Note: the PDK is modified. The flow below ran on ASAP7 with modified .lib files, in which the cells' delays, pin capacitances and power were randomly rescaled. The results are therefore not those of the original ASAP7. The other PDK files (.lef, .gds, wire RC) are unchanged.

File: src/rtl/divisor_secuencial_if.sv
// ============================================================================
//  Module   : divisor_secuencial_if
//  Purpose  : Start/done handshake and operand/result bundle for the divider.
//  Revision : 1.0 - initial release
// ============================================================================
`default_nettype none

interface divisor_secuencial_if #(
  parameter int N = 3
);
  logic           init;
  logic [2*N-1:0] DD;
  logic [N-1:0]   DR;
  logic [2*N-1:0] quo;
  logic [N-1:0]   rem;
  logic           done;
  logic           err;

  modport master (
    output init, DD, DR,
    input  quo, rem, done, err
  );

  modport slave (
    input  init, DD, DR,
    output quo, rem, done, err
  );
endinterface

`default_nettype wire

File: src/rtl/divisor_secuencial.sv
// ============================================================================
//  Module   : divisor_secuencial
//  Purpose  : Restoring divider, 2N-bit dividend by N-bit divisor, one bit/clk.
//  Revision : 1.0 - initial release
// ============================================================================
`default_nettype none

module divisor_secuencial #(
  parameter int N = 3
) (
  input  wire                  clk,
  input  wire                  rst,
  divisor_secuencial_if.slave  bus
);

  localparam int CW = $clog2(2*N + 1);
  localparam logic [CW-1:0] C_LAST = CW'(2*N - 1);

  typedef enum logic [1:0] {
    IDLE = 2'd0,
    CALC = 2'd1,
    FIN  = 2'd2
  } state_t;

  state_t         state_q, state_d;
  logic [CW-1:0]  cnt_q,   cnt_d;
  logic [N:0]     pr_q,    pr_d;
  logic [2*N-1:0] sh_q,    sh_d;
  logic [N-1:0]   dr_q,    dr_d;
  logic [2*N-1:0] quo_q,   quo_d;
  logic [N-1:0]   rem_q,   rem_d;
  logic           done_q,  done_d;
  logic           err_q,   err_d;

  logic [N:0]     win;
  logic [N+1:0]   diff;
  logic           qbit;

  always_ff @(posedge clk or negedge rst) begin
    if (!rst) begin
      state_q <= IDLE;
      cnt_q   <= '0;
      pr_q    <= '0;
      sh_q    <= '0;
      dr_q    <= '0;
      quo_q   <= '0;
      rem_q   <= '0;
      done_q  <= 1'b0;
      err_q   <= 1'b0;
    end else begin
      state_q <= state_d;
      cnt_q   <= cnt_d;
      pr_q    <= pr_d;
      sh_q    <= sh_d;
      dr_q    <= dr_d;
      quo_q   <= quo_d;
      rem_q   <= rem_d;
      done_q  <= done_d;
      err_q   <= err_d;
    end
  end

  always_comb begin
    state_d = state_q;
    cnt_d   = cnt_q;
    pr_d    = pr_q;
    sh_d    = sh_q;
    dr_d    = dr_q;
    quo_d   = quo_q;
    rem_d   = rem_q;
    done_d  = done_q;
    err_d   = err_q;

    // Partial remainder stays below the divisor, so the shifted window fits N+1 bits.
    win  = {pr_q[N-1:0], sh_q[2*N-1]};
    diff = {1'b0, win} - {2'b00, dr_q};
    qbit = ~diff[N+1];

    case (state_q)
      IDLE: begin
        done_d = 1'b0;
        err_d  = 1'b0;
        if (bus.init) begin
          sh_d  = bus.DD;
          dr_d  = bus.DR;
          pr_d  = '0;
          cnt_d = '0;
          if (bus.DR == '0) begin
            err_d   = 1'b1;
            quo_d   = '1;
            rem_d   = '0;
            state_d = FIN;
          end else begin
            state_d = CALC;
          end
        end
      end

      CALC: begin
        pr_d  = qbit ? diff[N:0] : win;
        sh_d  = {sh_q[2*N-2:0], qbit};
        cnt_d = cnt_q + 1'b1;
        if (cnt_q == C_LAST) begin
          quo_d   = {sh_q[2*N-2:0], qbit};
          rem_d   = pr_d[N-1:0];
          done_d  = 1'b1;
          state_d = FIN;
        end
      end

      FIN: begin
        // Divide-by-zero arrives here with done low; it rises on the next held edge.
        if (bus.init) begin
          done_d = 1'b1;
        end else begin
          done_d  = 1'b0;
          err_d   = 1'b0;
          state_d = IDLE;
        end
      end

      default: begin
        state_d = IDLE;
        done_d  = 1'b0;
        err_d   = 1'b0;
      end
    endcase
  end

  assign bus.quo  = quo_q;
  assign bus.rem  = rem_q;
  assign bus.done = done_q;
  assign bus.err  = err_q;

endmodule

`default_nettype wire
File: src/flat_wrapper.sv
// flat-port wrapper written by rule: the top's interface ports become plain ports
module divisor_secuencial_flat 
#(
  parameter int N = 3
)
  (clk, rst, bus_init, bus_DD, bus_DR, bus_quo, bus_rem, bus_done, bus_err);
  divisor_secuencial_if #(.N(N)) bus_i ();
  input  wire clk;
  input  wire rst;
  input wire logic [$bits(bus_i.init)-1:0] bus_init;
  input wire logic [$bits(bus_i.DD)-1:0] bus_DD;
  input wire logic [$bits(bus_i.DR)-1:0] bus_DR;
  output wire logic [$bits(bus_i.quo)-1:0] bus_quo;
  output wire logic [$bits(bus_i.rem)-1:0] bus_rem;
  output wire logic [$bits(bus_i.done)-1:0] bus_done;
  output wire logic [$bits(bus_i.err)-1:0] bus_err;
  assign bus_i.init = bus_init;
  assign bus_i.DD = bus_DD;
  assign bus_i.DR = bus_DR;
  assign bus_quo = bus_i.quo;
  assign bus_rem = bus_i.rem;
  assign bus_done = bus_i.done;
  assign bus_err = bus_i.err;
  divisor_secuencial #(.N(N)) u_core (.clk(clk), .rst(rst), .bus(bus_i));
endmodule
File: config.mk
export PLATFORM = asap7
export DESIGN_NAME = divisor_secuencial_flat
export DESIGN_NICKNAME = d
export VERILOG_FILES = /design/src/rtl/divisor_secuencial_if.sv /design/src/rtl/divisor_secuencial.sv /design/src/flat_wrapper.sv
export SDC_FILE = /design/constraint.sdc
export NUM_CORES = 1
export LEC_CHECK = 0
export ABC_AREA = 1
export BC_NLDM_LIB_FILES = /design/modified/asap7sc7p5t_AO_RVT_FF_nldm_211120.lib /design/modified/asap7sc7p5t_INVBUF_RVT_FF_nldm_220122.lib /design/modified/asap7sc7p5t_OA_RVT_FF_nldm_211120.lib /design/modified/asap7sc7p5t_SIMPLE_RVT_FF_nldm_211120.lib /design/modified/asap7sc7p5t_SEQ_RVT_FF_nldm_220123.lib
export BUFFER_PORTS_ARGS = -buffer_cell BUFx4_ASAP7_75t_R
export CORE_MARGIN = 1.5
export CORE_UTILIZATION = 52
export CORNER = BC
export CTS_BUF_LIST = BUFx8_ASAP7_75t_R BUFx16f_ASAP7_75t_R
export CTS_CLUSTER_DIAMETER = 50
export CTS_CLUSTER_SIZE = 24
export DETAILED_ROUTE_END_ITERATION = 16
export PLACE_DENSITY = 0.8
export SLEW_MARGIN = 20
export SYNTH_ARGS = -nofsm -noshare
export SYNTH_HDL_FRONTEND = slang
export SYNTH_SLANG_ARGS = --single-unit
File: constraint.sdc
# times in ps, capacitances in fF
create_clock -name clk -period 230 [get_ports clk]
set_clock_uncertainty 5 [all_clocks]
set_input_delay 34.5 -clock clk [delete_from_list [all_inputs] [get_ports clk]]
set_output_delay 34.5 -clock clk [all_outputs]
set_load 5 [all_outputs]
File: asap7_excerpts/config.mk
# From asap7/config.mk (excerpt)
# The design's config.mk overrides what is set with ?=.
export DONT_USE_CELLS          = *x1p*_ASAP7* *xp*_ASAP7*
export DONT_USE_CELLS          += SDF* ICG*
export MIN_ROUTING_LAYER       ?= M2
export MIN_CLK_ROUTING_LAYER   ?= M4
export MAX_ROUTING_LAYER       ?= M7
File: asap7_excerpts/tech.lef
# From asap7/lef/asap7_tech_1x_201209.lef (excerpt)
LAYER M2
  TYPE ROUTING ;
  DIRECTION HORIZONTAL ;
  WIDTH 0.018 ;
  PITCH 0.045 0.036 ;
END M2
LAYER M3
  TYPE ROUTING ;
  DIRECTION VERTICAL ;
  PITCH 0.036 ;
  WIDTH 0.018 ;
END M3
LAYER M4
  TYPE ROUTING ;
  DIRECTION HORIZONTAL ;
  PITCH 0.048 ;
  WIDTH 0.024 ;
END M4
LAYER M5
  TYPE ROUTING ;
  DIRECTION VERTICAL ;
  PITCH 0.048 ;
  WIDTH 0.024 ;
END M5
LAYER M6
  TYPE ROUTING ;
  DIRECTION HORIZONTAL ;
  PITCH 0.064 ;
  WIDTH 0.032 ;
END M6
LAYER M7
  TYPE ROUTING ;
  DIRECTION VERTICAL ;
  PITCH 0.064 ;
  WIDTH 0.032 ;
  TYPE ROUTING ;
  DIRECTION VERTICAL ;
END M7
# From asap7/lef/asap7sc7p5t_28_R_1x_220121a.lef (excerpt)
SITE asap7sc7p5t
  CLASS CORE ;
  SIZE 0.054 BY 0.270 ;
END asap7sc7p5t
File: asap7_excerpts/setRC.tcl
# From asap7/setRC.tcl (excerpt)
# kohm/um and fF/um, for estimates until the routed wires are extracted.
set_layer_rc -layer M2 -resistance 4.62311E-02 -capacitance 1.84542E-01
set_layer_rc -layer M3 -resistance 3.63251E-02 -capacitance 1.53955E-01
set_layer_rc -layer M4 -resistance 2.03083E-02 -capacitance 1.89434E-01
set_layer_rc -layer M5 -resistance 1.93005E-02 -capacitance 1.71593E-01
set_layer_rc -layer M6 -resistance 1.18619E-02 -capacitance 1.76146E-01
set_layer_rc -layer M7 -resistance 1.25311E-02 -capacitance 1.47030E-01
set_wire_rc -signal -resistance 3.23151E-02 -capacitance 1.73323E-01
set_wire_rc -clock -resistance 5.13971E-02 -capacitance 1.44549E-01
File: asap7_excerpts/modified/cells.lib
/* Modified .lib (not the original ASAP7 values) */
/* An excerpt, not the whole library; the values are the modified ones that the flow read. It holds,
   for a selection of cell families, the type with the most instances after synthesis of the first
   run. Some cells of the worst setup path after layout of the first run are included. Some of that
   path's arcs have their delay table, with only the index points near the path's slews and loads.
   Of an arc's conditions, only those that set its delay on the path are kept. Further tables are
   examples, with their first few index points only. Units and nominal conditions, the same in each
   file, are given once. Everything else is left out. */
/* /design/modified/asap7sc7p5t_AO_RVT_FF_nldm_211120.lib (modified) */
library (asap7sc7p5t_AO_RVT_FF_nldm_211120) {
  delay_model : table_lookup;
  capacitive_load_unit (1,ff);
  leakage_power_unit : "1pW";
  time_unit : "1ps";
  voltage_unit : "1V";
  nom_voltage : 0.77;
  lu_table_template (delay_template_7x7_x1) {
    variable_1 : input_net_transition;
    variable_2 : total_output_net_capacitance;
  }
  power_lut_template (power_template_7x7_x1) {
    variable_1 : input_transition_time;
    variable_2 : total_output_net_capacitance;
  }
  cell (AO31x2_ASAP7_75t_R) {
    area : 0.23328;
    pin (Y) {
      direction : output;
      function : "(A1 * A2 * A3) + (B)";
      timing () {
        related_pin : "A2";
        timing_sense : positive_unate;
        timing_type : combinational;
        cell_rise (delay_template_7x7_x1) {
          index_1 ("10, 20, 40, 80");
          index_2 ("1.44, 2.88");
          values ( \
            "13.9073, 16.0262", \
            "15.4862, 17.6343", \
            "17.797, 19.9564", \
            "21.169, 23.3622" \
          );
        }
      }
    }
    pin (A1) {
      direction : input;
      capacitance : 1.47157;
    }
    pin (A2) {
      direction : input;
      capacitance : 1.37763;
    }
    pin (A3) {
      direction : input;
      capacitance : 1.36564;
    }
    pin (B) {
      direction : input;
      capacitance : 1.18521;
    }
  }
  cell (AOI21x1_ASAP7_75t_R) {
    area : 0.11664;
    leakage_power () {
      value : 47.6676;
    }
    pin (Y) {
      direction : output;
      function : "(!A1 * !B) + (!A2 * !B)";
      internal_power () {
        related_pin : "B";
        when : "(!A1 * !A2)";
        rise_power (power_template_7x7_x1) {
          index_1 ("5, 10");
          index_2 ("0.36, 0.72");
          values ( \
            "0.305312, 0.309807", \
            "0.300174, 0.302668" \
          );
        }
      }
    }
    pin (A1) {
      direction : input;
      capacitance : 1.47535;
    }
    pin (A2) {
      direction : input;
      capacitance : 1.29683;
    }
    pin (B) {
      direction : input;
      capacitance : 1.47753;
    }
  }
}
/* /design/modified/asap7sc7p5t_INVBUF_RVT_FF_nldm_220122.lib (modified) */
library (asap7sc7p5t_INVBUF_RVT_FF_nldm_211120) {
  lu_table_template (delay_template_7x7_x1) {
    variable_1 : input_net_transition;
    variable_2 : total_output_net_capacitance;
  }
  power_lut_template (power_template_7x7_x1) {
    variable_1 : input_transition_time;
    variable_2 : total_output_net_capacitance;
  }
  cell (BUFx2_ASAP7_75t_R) {
    area : 0.0729;
    leakage_power () {
      value : 74.8016;
    }
    pin (Y) {
      direction : output;
      function : "A";
    }
    pin (A) {
      direction : input;
      capacitance : 0.513567;
    }
  }
  cell (BUFx3_ASAP7_75t_R) {
    area : 0.08748;
    pin (Y) {
      direction : output;
      function : "A";
      timing () {
        related_pin : "A";
        timing_sense : positive_unate;
        timing_type : combinational;
        cell_rise (delay_template_7x7_x1) {
          index_1 ("10, 20");
          index_2 ("2.88, 5.76");
          values ( \
            "12.2654, 14.6615", \
            "14.5208, 16.9274" \
          );
        }
      }
    }
    pin (A) {
      direction : input;
      capacitance : 0.617227;
    }
  }
  cell (INVx1_ASAP7_75t_R) {
    area : 0.04374;
    leakage_power () {
      value : 34.247;
    }
    pin (Y) {
      direction : output;
      function : "!A";
      timing () {
        related_pin : "A";
        timing_sense : negative_unate;
        timing_type : combinational;
        cell_rise (delay_template_7x7_x1) {
          index_1 ("20, 40, 80");
          index_2 ("0.72, 1.44");
          values ( \
            "11.5528, 15.3676", \
            "15.4049, 20.4636", \
            "20.7053, 27.651" \
          );
        }
      }
      internal_power () {
        related_pin : "A";
        rise_power (power_template_7x7_x1) {
          index_1 ("5, 10, 20");
          index_2 ("0.72, 1.44, 2.88");
          values ( \
            "0.165481, 0.17043, 0.174491", \
            "0.15933, 0.162308, 0.165323", \
            "0.161478, 0.162642, 0.163613" \
          );
        }
      }
    }
    pin (A) {
      direction : input;
      capacitance : 0.929854;
    }
  }
}
/* /design/modified/asap7sc7p5t_OA_RVT_FF_nldm_211120.lib (modified) */
library (asap7sc7p5t_OA_RVT_FF_nldm_211120) {
  lu_table_template (delay_template_7x7_x1) {
    variable_1 : input_net_transition;
    variable_2 : total_output_net_capacitance;
  }
  cell (OAI21x1_ASAP7_75t_R) {
    area : 0.11664;
    leakage_power () {
      value : 67.7652;
    }
    pin (Y) {
      direction : output;
      function : "(!A1 * !A2) + (!B)";
      timing () {
        related_pin : "A1";
        timing_sense : negative_unate;
        timing_type : combinational;
        cell_rise (delay_template_7x7_x1) {
          index_1 ("5, 10, 20");
          index_2 ("0.72, 1.44");
          values ( \
            "9.22516, 11.5434", \
            "11.0467, 13.3286", \
            "14.0867, 16.9091" \
          );
        }
      }
    }
    pin (A1) {
      direction : input;
      capacitance : 1.46227;
    }
    pin (A2) {
      direction : input;
      capacitance : 1.27313;
    }
    pin (B) {
      direction : input;
      capacitance : 1.62709;
    }
  }
}
/* /design/modified/asap7sc7p5t_SIMPLE_RVT_FF_nldm_211120.lib (modified) */
library (asap7sc7p5t_SIMPLE_RVT_FF_nldm_250407) {
  lu_table_template (delay_template_7x7) {
    variable_1 : input_net_transition;
    variable_2 : total_output_net_capacitance;
  }
  cell (AND3x1_ASAP7_75t_R) {
    area : 0.08748;
    cell_leakage_power : 39.979;
    leakage_power () {
      value : 39.979;
    }
    pin (Y) {
      direction : output;
      function : "(A * B * C)";
      timing () {
        related_pin : "A";
        timing_sense : positive_unate;
        timing_type : combinational;
        cell_rise (delay_template_7x7) {
          index_1 ("5, 10, 20");
          index_2 ("0.72, 1.44");
          values ( \
            "15.8741, 18.454", \
            "17.1396, 19.7052", \
            "19.6481, 22.2272" \
          );
        }
      }
    }
    pin (A) {
      direction : input;
      capacitance : 0.868918;
    }
    pin (B) {
      direction : input;
      capacitance : 0.814555;
    }
    pin (C) {
      direction : input;
      capacitance : 0.858405;
    }
  }
  cell (FAx1_ASAP7_75t_R) {
    area : 0.20412;
    cell_leakage_power : 127.978;
    leakage_power () {
      value : 127.978;
    }
    pin (CON) {
      direction : output;
      function : "(!A * !B) + (!A * !CI) + (!B * !CI)";
      timing () {
        related_pin : "CI";
        timing_sense : negative_unate;
        timing_type : combinational;
        when : "(A * !B)";
        cell_fall (delay_template_7x7) {
          index_1 ("20, 40");
          index_2 ("0.72, 1.44, 2.88");
          values ( \
            "17.0332, 20.5415, 27.1947", \
            "21.375, 25.9999, 33.8199" \
          );
        }
      }
    }
    pin (SN) {
      direction : output;
      function : "(A * B * !CI) + (A * !B * CI) + (!A * B * CI) + (!A * !B * !CI)";
    }
    pin (A) {
      direction : input;
      capacitance : 2.06371;
    }
    pin (B) {
      direction : input;
      capacitance : 2.2644;
    }
    pin (CI) {
      direction : input;
      capacitance : 1.6678;
    }
  }
  cell (NAND2x1_ASAP7_75t_R) {
    area : 0.08748;
    cell_leakage_power : 79.5949;
    leakage_power () {
      value : 79.5949;
    }
    pin (Y) {
      direction : output;
      function : "(!A) + (!B)";
      timing () {
        related_pin : "B";
        timing_sense : negative_unate;
        timing_type : combinational;
        cell_rise (delay_template_7x7) {
          index_1 ("10, 20");
          index_2 ("0.72, 1.44, 2.88");
          values ( \
            "11.3937, 14.4779, 20.2797", \
            "14.6675, 18.7464, 25.2066" \
          );
        }
      }
    }
    pin (A) {
      direction : input;
      capacitance : 1.25162;
    }
    pin (B) {
      direction : input;
      capacitance : 1.25344;
    }
  }
  cell (NOR2x1_ASAP7_75t_R) {
    area : 0.08748;
    cell_leakage_power : 33.4872;
    leakage_power () {
      value : 33.4872;
    }
    pin (Y) {
      direction : output;
      function : "(!A * !B)";
      timing () {
        related_pin : "A";
        timing_sense : negative_unate;
        timing_type : combinational;
        cell_rise (delay_template_7x7) {
          index_1 ("5, 10, 20");
          index_2 ("0.72, 1.44");
          values ( \
            "6.58985, 8.42458", \
            "7.77353, 9.66682", \
            "9.29849, 11.5558" \
          );
        }
      }
    }
    pin (A) {
      direction : input;
      capacitance : 1.35091;
    }
    pin (B) {
      direction : input;
      capacitance : 1.3692;
    }
  }
  cell (OR2x2_ASAP7_75t_R) {
    area : 0.08748;
    cell_leakage_power : 60.8754;
    leakage_power () {
      value : 60.8754;
    }
    pin (Y) {
      direction : output;
      function : "(A) + (B)";
      timing () {
        related_pin : "A";
        timing_sense : positive_unate;
        timing_type : combinational;
        cell_rise (delay_template_7x7) {
          index_1 ("5, 10");
          index_2 ("1.44, 2.88, 5.76");
          values ( \
            "13.141, 15.3079, 19.1278", \
            "14.5768, 16.7381, 20.5651" \
          );
        }
      }
    }
    pin (A) {
      direction : input;
      capacitance : 0.780802;
    }
    pin (B) {
      direction : input;
      capacitance : 0.777977;
    }
  }
  cell (TIEHIx1_ASAP7_75t_R) {
    area : 0.04374;
    cell_leakage_power : 0.795658;
    leakage_power () {
      value : 0.795658;
    }
    pin (H) {
      direction : output;
      function : "1";
    }
  }
  cell (XNOR2x2_ASAP7_75t_R) {
    area : 0.16038;
    cell_leakage_power : 149.734;
    leakage_power () {
      value : 149.734;
    }
    pin (Y) {
      direction : output;
      function : "(A * B) + (!A * !B)";
      timing () {
        related_pin : "A";
        timing_sense : non_unate;
        timing_type : combinational;
        cell_rise (delay_template_7x7) {
          index_1 ("5, 10");
          index_2 ("1.44, 2.88");
          values ( \
            "27.1632, 30.1335", \
            "28.6768, 31.6542" \
          );
        }
      }
    }
    pin (A) {
      direction : input;
      capacitance : 1.2554;
    }
    pin (B) {
      direction : input;
      capacitance : 1.17663;
    }
  }
}
/* /design/modified/asap7sc7p5t_SEQ_RVT_FF_nldm_220123.lib (modified) */
library (asap7sc7p5t_SEQ_RVT_FF_nldm_220123) {
  lu_table_template (delay_template_7x7) {
    variable_1 : input_net_transition;
    variable_2 : total_output_net_capacitance;
  }
  power_lut_template (passive_power_template_7x1) {
    variable_1 : input_transition_time;
  }
  cell (DFFASRHQNx1_ASAP7_75t_R) {
    area : 0.37908;
    leakage_power () {
      value : 116.309;
    }
    pin (QN) {
      direction : output;
      function : "IQN";
      timing () {
        related_pin : "CLK";
        timing_sense : non_unate;
        timing_type : rising_edge;
        cell_rise (delay_template_7x7) {
          index_1 ("10, 20");
          index_2 ("1.44, 2.88");
          values ( \
            "61.7415, 70.3151", \
            "65.7225, 74.2954" \
          );
        }
      }
    }
    pin (CLK) {
      direction : input;
      capacitance : 0.613845;
      internal_power () {
        when : "(!D * !RESETN * !SETN * !QN)";
        rise_power (passive_power_template_7x1) {
          index_1 ("5, 10, 20");
          values ( \
            "0.25422, 0.250542, 0.246979" \
          );
        }
      }
    }
    pin (D) {
      direction : input;
      capacitance : 0.760583;
    }
    pin (RESETN) {
      direction : input;
      capacitance : 0.979549;
    }
    pin (SETN) {
      direction : input;
      capacitance : 1.42064;
    }
    ff (IQN,IQNN) {
      clear : "!SETN";
      clocked_on : "CLK";
      next_state : "!D";
      preset : "!RESETN";
    }
  }
}
(results with the modified .lib)
==> Word-level counts from Yosys, hierarchy flattened <==
Cells that the tools add are included.
{ "totals": {"ff_bits": 28, "input_bits": 12, "elab_cells": 55} }
{ "classes": {"add_sub_neg": 2, "n_eq_ne": 7, "n_mux": 27, "bitwise": 2, "reduce_logical": 8} }
{ "ops": {"columns": ["operator", "count"], "rows": [
  ["two-way mux 6 bit", 4],
  ["case mux 6 bit (2 select lines)", 2],
  ["two-way mux 3 bit", 6],
  ["case mux 3 bit (2 select lines)", 3],
  ["two-way mux 2 bit", 4],
  ["case mux 2 bit (3 select lines)", 1],
  ["AND reduction 2 bit", 3],
  ["two-way mux 1 bit", 5],
  ["subtractor 4 x 3 -> 5 bit", 1],
  ["inequality test 2 x 1 -> 1 bit, second input constant", 2],
  ["inequality test 2 bit, second input constant", 2],
  ["AND reduction 4 bit", 1],
  ["adder 3 x 1 -> 3 bit, second input constant", 1],
  ["== test 3 bit, second input constant", 1],
  ["logical NOT 3 bit", 1],
  ["case mux 1 bit (3 select lines)", 1],
  ["AND reduction 3 bit", 1],
  ["== test 2 x 1 -> 1 bit, second input constant", 1],
  ["== test 2 bit, second input constant", 1],
  ["logical NOT 2 bit", 1],
  ["inverter 1 bit", 2],
  ["case mux 1 bit (2 select lines)", 1],
  ["nonzero test 2 bit", 1]
]} }

==> Logic depth before layout (Yosys ltp) <==
Gate-level depths: netlist of the first run.
{ "depth": {"word_depth": 4, "ltp_mapped": 8, "depth_no_buf": 8} }

==> Worst setup path before layout of the first run <==
OpenSTA, ideal clock, no wires.
{ "synth_path": {"path_kind": "register to register", "startpoint": "reg u_core.dr_q[0]", "endpoint": "reg u_core.quo_q[0] (netlist: u_core.bus.quo[0])", "setup_ps": 22.6, "t_arrival_ps": 209.0, "setup_slack_ps": -6.6, "stages_incl_launch_ff": 8, "path_buffers": 0, "synth_period_minus_slack_ps": 236.6, "cell_sequence": "DFFASRHQNx1 INVx1 NAND2x1 FAx1 AOI21x1 NOR2x1 AND2x2 OAI21x1"} }
{ "synth_between": {"elab_chain_cells": 4} }
{ "synth_rtl": {"columns": ["element", "line_no", "rtl"], "rows": [
  ["from (decl)", "divisor_secuencial.sv:29", "logic [N-1:0] dr_q, dr_d;"],
  ["from (signal assigned)", "divisor_secuencial.sv:55", "dr_q <= dr_d;"],
  ["subtractor 4 x 3 -> 5 bit", "divisor_secuencial.sv:76", "diff = {1'b0, win} - {2'b00, dr_q};"],
  ["inverter 1 bit", "divisor_secuencial.sv:77", "qbit = ~diff[N+1];"],
  ["two-way mux 6 bit", "divisor_secuencial.sv:103", "if (cnt_q == C_LAST) begin"],
  ["case mux 6 bit (2 select lines)", "divisor_secuencial.sv:79", "case (state_q)"],
  ["to (signal assigned)", "divisor_secuencial.sv:56", "quo_q <= quo_d;"],
  ["to (decl)", "divisor_secuencial.sv:30", "logic [2*N-1:0] quo_q, quo_d;"]
]} }
Every way passes these cells. The select of a mux whose other input is x is not followed.
A chain may end at the register's enable or synchronous reset.

==> Worst setup path after layout of the first run <==
{ "layout_path": {"startpoint": "reg u_core.dr_q[0]", "endpoint": "reg u_core.rem_q[2] (netlist: u_core.bus.rem[2])"} }
{ "layout_between": {"elab_chain_cells": 4} }
{ "layout_rtl": {"columns": ["element", "line_no", "rtl"], "rows": [
  ["subtractor 4 x 3 -> 5 bit", "divisor_secuencial.sv:76", null],
  ["two-way mux 3 bit", "divisor_secuencial.sv:100", "pr_d = qbit ? diff[N:0] : win;"],
  ["two-way mux 3 bit", "divisor_secuencial.sv:103", null],
  ["case mux 3 bit (2 select lines)", "divisor_secuencial.sv:79", null],
  ["to (signal assigned)", "divisor_secuencial.sv:57", "rem_q <= rem_d;"],
  ["to (decl)", "divisor_secuencial.sv:31", "logic [N-1:0] rem_q, rem_d;"]
]} }
Every way passes these cells. The select of a mux whose other input is x is not followed.

==> Use of the excerpt's cells after synthesis of the first run <==
{ "synth_cell_usage": {"columns": ["cell_type", "count", "area_um2"], "rows": [
  ["DFFASRHQNx1", 28, 10.614],
  ["INVx1", 22, 0.962],
  ["AOI21x1", 16, 1.866],
  ["NOR2x1", 11, 0.962],
  ["AND3x1", 9, 0.787],
  ["OAI21x1", 5, 0.583],
  ["NAND2x1", 5, 0.437],
  ["BUFx2", 5, 0.364],
  ["BUFx3", 2, 0.175],
  ["AO31x2", 1, 0.233],
  ["FAx1", 1, 0.204],
  ["XNOR2x2", 1, 0.160],
  ["OR2x2", 1, 0.087],
  ["TIEHIx1", 1, 0.044],
  ["types not in the excerpt (16)", 47, 5.409],
  ["total", 155, 22.891]
]} }

==> Worst setup path after layout of the first run, arc by arc <==
Loads are pin plus wire capacitance. Wire resistance can move a delay away from a plain table lookup.
{ "layout_launch": {"path_kind": "register to register", "launch_clk_at_ps": 29.8} }
{ "layout_path_arcs": {"columns": ["cell_type", "pins", "edges", "input_wire_delay_ps", "in_slew_ps", "fanout", "load_fF", "cell_delay_ps", "out_arrival_ps"], "rows": [
  ["DFFASRHQNx1", "CLK to QN", "rise to rise", 0.0, 13.0, 2, 1.62, 64.0, 93.8],
  ["INVx1", "A to Y", "rise to fall", 0.1, 28.7, 1, 1.33, 14.5, 108.4],
  ["NAND2x1", "B to Y", "fall to rise", 0.1, 17.7, 1, 1.78, 19.2, 127.7],
  ["FAx1", "CI to CON", "rise to fall", 0.1, 30.9, 2, 2.69, 29.8, 157.6],
  ["INVx1", "A to Y", "fall to rise", 0.2, 42.9, 1, 0.72, 15.8, 173.6],
  ["BUFx3", "A to Y", "rise to rise", 0.1, 18.5, 2, 3.01, 14.2, 187.9],
  ["AOI211x1", "A1 to Y", "rise to fall", 0.2, 8.0, 1, 1.30, 11.7, 199.7],
  ["AOI211x1", "C to Y", "fall to rise", 0.1, 17.7, 2, 2.39, 15.4, 215.3],
  ["AO31x2", "A2 to Y", "rise to rise", 0.3, 23.8, 1, 0.97, 15.2, 230.7]
]} }
{ "layout_capture": {"t_arrival_ps": 230.8, "required_time_ps": 236.5, "setup_slack_ps": 5.7} }

(results with the modified .lib)
==> flow_summary.toml, run 1 <==
[logic_synthesis]
ys.flop_type = "DFFASRHQNx1"
synth_top_area_cell = "DFFASRHQNx1"
ys_types = 30
ys_top_cells_by_area = "DFFASRHQNx1 (46%), AOI21x1 (8.2%), AO21x1 (4.6%)"
synth-async-reset-ratio = 1.000
syn_area_sq_um = 22.89
syn_inst = 155
ys_seq_area_frac = 0.4637
yosysWarningCount = 1
synth_top_area_frac = 0.4637
synth.ff_latch_count = 28
syn-mean-instance-area_sq_um = 0.1477

[clock_tree]
root_buffer = "BUFx8"
cts-htree-levels = 1
clock_path_buffers = 2
clock-sinks = 28
insertion_delay_ps = 30
cts.clk_slew.worst_paths_ps = 13
tritoncts = "done"
cts_buffers = 3

[timing]
report.final.slew_viol_count = 0
fmax_mhz = 4458
finalCritPeriodShare = 0.9752
hold_viol = 0
rsz0062_at_grt = "false"
tightestPinTransition_ps = 63.01
whs_ps = 0.3636
period_needed_ps = 224.3
relSlewSlack = 0.8031
setup_viol = 0

[pwr]
p_leak_nw = 9.902
p_total_mw = 1.174
irDropWorstVdd_v = 0.007569
powerDensity_mw_per_mm2 = 40690

[worst_hold_path]
hp-class = "in2async"

[floorplanning]
die_area_sq_um = 92.81
start_util = 0.5362
ios = 23
rows = 24
die_y_um = 9.634
core-area_sq_um = 42.69
die_x_um = 9.634

[detailed_routing]
wirelength_um = 408
drtAntennaViolNets = 0
drtIter0Drc = 39
avgViaCountPerCell = 5.867
num_vias = 1543
firstDrtPassIters = 2
wire_per_inst_um = 1.551
drc = 0

[critical_path]
reg2regPathDepth = 8
cp-end-kind = "flip-flop"
cp.buffers_inverters = 3
cp.arrival_ps = 231
crit_path_max_fanout = 2
crit_required_ps = 237
r2r_start = "u_core.dr_q[0]$_DFFE_PN0P_"
crit_type = "reg2reg"
cp_top_family = "flip-flops"
critPathSlowestCell = "DFFASRHQNx1"
slowest_delay_ps = 64
crit_path_start = "u_core.dr_q[0]$_DFFE_PN0P_"
cp-start-kind = "flip-flop"
path_depth = 8
crit_chain = "INVx1 -> NAND2x1 -> FAx1 -> INVx1 -> BUFx3 -> AOI211x1 -> AOI211x1 -> AO31x2"

[flow_run]
cap_violations = 0

[grt]
grt_overflow = 0
grt_pass1_wl_um = 672
grt_pass1_vias = 1479
grtUsageTotal = 0.05776
grt_max_degree = 29

[placement]
port-buffer-count = 22
hpwl_um = 320.7
numPlacedInstances = 256
place_congestion = 0.4887

[cells_and_area]
area_delta_synth_final_pct = 25.98
stdcell_count = 263
fin_util = 0.6755
antennaDiodeCount = 0
fillers = 236
fin_nets = 229
drive_above_1_share = 0.2930

[outcome]
outcome = "finished clean"
-- cells in the mapped netlist, types with 2 or more instances --
cell / n
AO22x1: 3
OAI21x1: 5
NOR2x1: 11
AO21x1: 12
AO32x1: 5
BUFx6f: 2
NOR2x2: 5
BUFx3: 2
INVx1: 22
AND3x1: 9
AND2x2: 7
BUFx2: 5
AOI21x1: 16
INVx3: 2
DFFASRHQNx1: 28
NAND2x1: 5
AOI211x1: 3
-- placed cells by master (no fill, tap or decap), drive strengths merged --
cell        n
BUF        41
DFFASRHQN  28
TIEHI      28
INV        27
AOI21      16
NOR2       16
AO21       12
AND3        9
AND2        8
NAND2       5
OAI21       5
AO32        5
AOI211      3
AO22        3
OAI22       1
OR2         1
NOR3        1
OR3         1
AO211       1
XOR2        1
AO31        1
XNOR2       1
FA          1
-- final cells by class --
type	instances	area, sq um	share of cell area
flip-flops and latches	28	10.61	0.3680
multi-input cells	91	10.15	0.3519
repair buffers	38	3.630	0.1259
well taps	48	1.400	0.04853
inverters	26	1.254	0.04348
tie cells	28	1.225	0.04247
clock buffers	3	0.5249	0.01820
clock inverters	1	0.04374	0.001517
-- flip-flops by register name, indices dropped and copies added, names as in the netlist --
register,cells
u_core.bus.quo,6
u_core.sh_q,6
u_core.bus.rem,3
u_core.cnt_q,3
u_core.dr_q,3
u_core.pr_q,3
u_core.state_q,2
u_core.bus.done,1
u_core.bus.err,1
-- cells by family after synthesis --
logic type | count (synthesis) | share of synthesized area
compound gates | 47 | 0.2452
simple gates | 41 | 0.1752
buf+inv | 35 | 0.09108
flops | 28 | 0.4637
xor+xnor | 2 | 0.01401
fa+ha+maj | 1 | 0.008917
other cells | 1 | 0.001911
-- stage by stage --
stage | TNS, ps | instance area, sq um | setup slack, ps
3_5_place_dp | 0 | 28.02 | 3.613
6_report | 0 | 28.84 | 5.702
4_1_cts | 0 | 28.66 | 1.916
5_1_grt | 0 | 28.84 | 0.1625
3_3_place_gp | 0 | 28.02 | 6.905
2_1_floorplan | -15.51 | 24.07 | -6.579
-- routing by layer --
metal / vias up / global-route usage / routed length [um]
M7: - / 0 / 0
M6: 0 / 0 / 0
M5: 0 / 0.02712 / 22
M4: 22 / 0.01802 / 27
M3: 73 / 0.1173 / 215
M2: 853 / 0.1193 / 144
M1: 595 / - / -
-- what timing repair did --
item	CTS	global route
hold buffers	1	0
endpoints found under the setup margin	0	4
setup buffers	0	2
resized for setup	0	0
endpoints found under the hold margin	28	0
-- final timing paths --
kind	to	slack, ps
worst max register to register	u_core.bus.rem[2]$_DFFE_PN0P_	6
min in group clk	u_core.dr_q[1]$_DFFE_PN0P_	7
worst max-delay path	u_core.bus.rem[2]$_DFFE_PN0P_	6
worst min register to register	u_core.bus.quo[1]$_DFFE_PN0P_	51
worst min-delay path	u_core.pr_q[2]$_DFFE_PN0P_	0.4
max in group asynchronous	u_core.pr_q[0]$_DFFE_PN0P_	198
-- power by group --
group / internal (mW) / total, mW / leakage, nW / switching, mW
registers: 0.230 / 0.301 / 1.99 / 0.0708
clock network: 0.0466 / 0.112 / 0.410 / 0.0654
logic: 0.271 / 0.760 / 7.50 / 0.489
Note: power is estimated with default switching activity, not from simulation.
==> run 2, diff against run 1 <==
--- a/config.mk
+++ b/config.mk
@@ -15,7 +15,8 @@
 export CTS_CLUSTER_DIAMETER = 50
 export CTS_CLUSTER_SIZE = 24
 export DETAILED_ROUTE_END_ITERATION = 16
-export PLACE_DENSITY = 0.8
+export PLACE_DENSITY_LB_ADDON = 0.3
+export SKIP_LAST_GASP = 1
 export SLEW_MARGIN = 20
 export SYNTH_ARGS = -nofsm -noshare
 export SYNTH_HDL_FRONTEND = slang
(results with the modified .lib)
==> flow_summary.toml, run 2 (synthesis results as in run 1) <==
[detailed_routing]
drtIter0Drc = 35
firstDrtPassIters = 3
num_vias = 1498
wire_per_inst_um = 1.498
drtAntennaViolNets = 0
avgViaCountPerCell = 5.739
drc = 0
wirelength_um = 391

[floorplanning]
die_area_sq_um = 92.81
start_util = 0.5362
core-area_sq_um = 42.69
ios = 23
die_y_um = 9.634
die_x_um = 9.634
rows = 24

[clock_tree]
cts_buffers = 3
insertion_delay_ps = 32
clock_path_buffers = 2
tritoncts = "done"
cts.clk_slew.worst_paths_ps = 18
clock-sinks = 28
root_buffer = "BUFx8"
cts-htree-levels = 1

[timing]
rsz0062_at_grt = "false"
setup_slack_ps = 7.979
period_needed_ps = 222.0
fmax_mhz = 4504
report.final.slew_viol_count = 0
finalCritPeriodShare = 0.9653
relSlewSlack = 0.8193
hold_viol = 1
whs_ps = -0.5810
setup_viol = 0
tightestPinTransition_ps = 57.81

[placement]
place_congestion = 0.4919
dp_slack_ps = 4.117
hpwl_um = 317.5
port-buffer-count = 22

[cells_and_area]
area_delta_synth_final_pct = 26.43
multi_input_area_sq_um = 10.15
antennaDiodeCount = 0
fillers = 227
layout_common_cells = "DFFASRHQNx1 (28), TIEHIx1 (28), INVx1 (22), BUFx4 (22), AOI21x1 (16)"
drive_above_1_share = 0.2911
regArea_sq_um = 10.61
fin_util = 0.6779
fin_nets = 227

[critical_path]
cp-end-kind = "flip-flop"
cp.arrival_ps = 229
critPathSlowestCell = "DFFASRHQNx1"
slowest_delay_ps = 65
crit_chain = "INVx1 -> NAND2x1 -> FAx1 -> INVx1 -> BUFx3 -> AOI211x1 -> AOI211x1 -> AO31x2"
crit_type = "reg2reg"
crit_path_max_fanout = 2
cp-start-kind = "flip-flop"
crit_required_ps = 237

[worst_hold_path]
hp-class = "in2async"

[grt]
grt_pass1_wl_um = 656
grtUsageTotal = 0.05563
grt_max_degree = 29
grt_pass1_vias = 1406
grt_overflow = 0

[pwr]
p_leak_nw = 10.04
p_total_mw = 1.192
irDropWorstVdd_v = 0.009292
powerDensity_mw_per_mm2 = 41180

[outcome]
outcome = "complete, but fails checks"
violations = "negative hold slack"

[flow_run]
cap_violations = 0
-- run 2: power breakdown --
group	internal [mW]	switching [mW]	total (mW)
sequential	0.230	0.0695	0.300
clock	0.0751	0.0661	0.141
combinational	0.265	0.486	0.751
-- run 2: stage by stage --
| stage | setup TNS (ps) | hold WS (ps) | instances | area (sq um) |
|---|---|---|---|---|
| floorplan | -15.51 | 4.652 | 182 | 24.07 |
| global placement | 0 | 25.92 | 254 | 27.85 |
| detailed placement | 0 | 26.42 | 254 | 27.85 |
| CTS | 0 | 4.007 | 259 | 28.77 |
| global route | 0 | 1.220 | 261 | 28.94 |
| finish | 0 | -0.5810 | 261 | 28.94 |
-- run 2: routing by layer --
metal  up-vias  wire length (um)  global-route usage
M5           0                17             0.02197
M3          67               197              0.1111
M4          14                24             0.01577
M2         826               152              0.1223
M6           0                 0                   0
M7           -                 0                   0
M1         591                 -                   -
-- run 2: final cells by class --
| type | instances | share of cell area |
|---|---|---|
| Tie cell | 28 | 0.04232 |
| Multi-Input combinational cell | 91 | 0.3506 |
| Tap cell | 48 | 0.04836 |
| Timing Repair Buffer | 36 | 0.1194 |
| Clock buffer | 4 | 0.02922 |
| Sequential cell | 28 | 0.3667 |
| Inverter | 26 | 0.04332 |
-- run 2: worst paths after layout --
check | from | end | slack (ps) | cells past startpoint
min reg2reg | u_core.sh_q[1]$_DFFE_PN0P_ | u_core.sh_q[1]$_DFFE_PN0P_ | 50 | 1
min | rst | u_core.cnt_q[1]$_DFFE_PN0P_ | -0.6 | 2
max in group asynchronous | rst | u_core.pr_q[0]$_DFFE_PN0P_ | 200 | 2
max reg2reg | u_core.dr_q[0]$_DFFE_PN0P_ | u_core.bus.rem[2]$_DFFE_PN0P_ | 8 | 8
min in group clk | bus_DR[1] | u_core.dr_q[1]$_DFFE_PN0P_ | 7 | 2
max | u_core.dr_q[0]$_DFFE_PN0P_ | u_core.bus.rem[2]$_DFFE_PN0P_ | 8 | 8
-- run 2: what timing repair did --
| item | 4_1_cts | 5_1_grt |
|---|---|---|
| endpoints found under the hold margin | 28 | 0 |
| gates resized for setup | 0 | 0 |
| setup buffers | 0 | 2 |
| endpoints found under the setup margin | 0 | 5 |
| hold buffers | 1 | 0 |
-- run 2: worst max-delay path: cells and delay by family (launching register included) --
family | cells | cell delay [ps]
buffers and inverters | 3 | 44
adders and majority gates | 1 | 27
DFF | 1 | 65
AOI/OAI and AO/OA | 3 | 42
and+or+nand+nor | 1 | 21
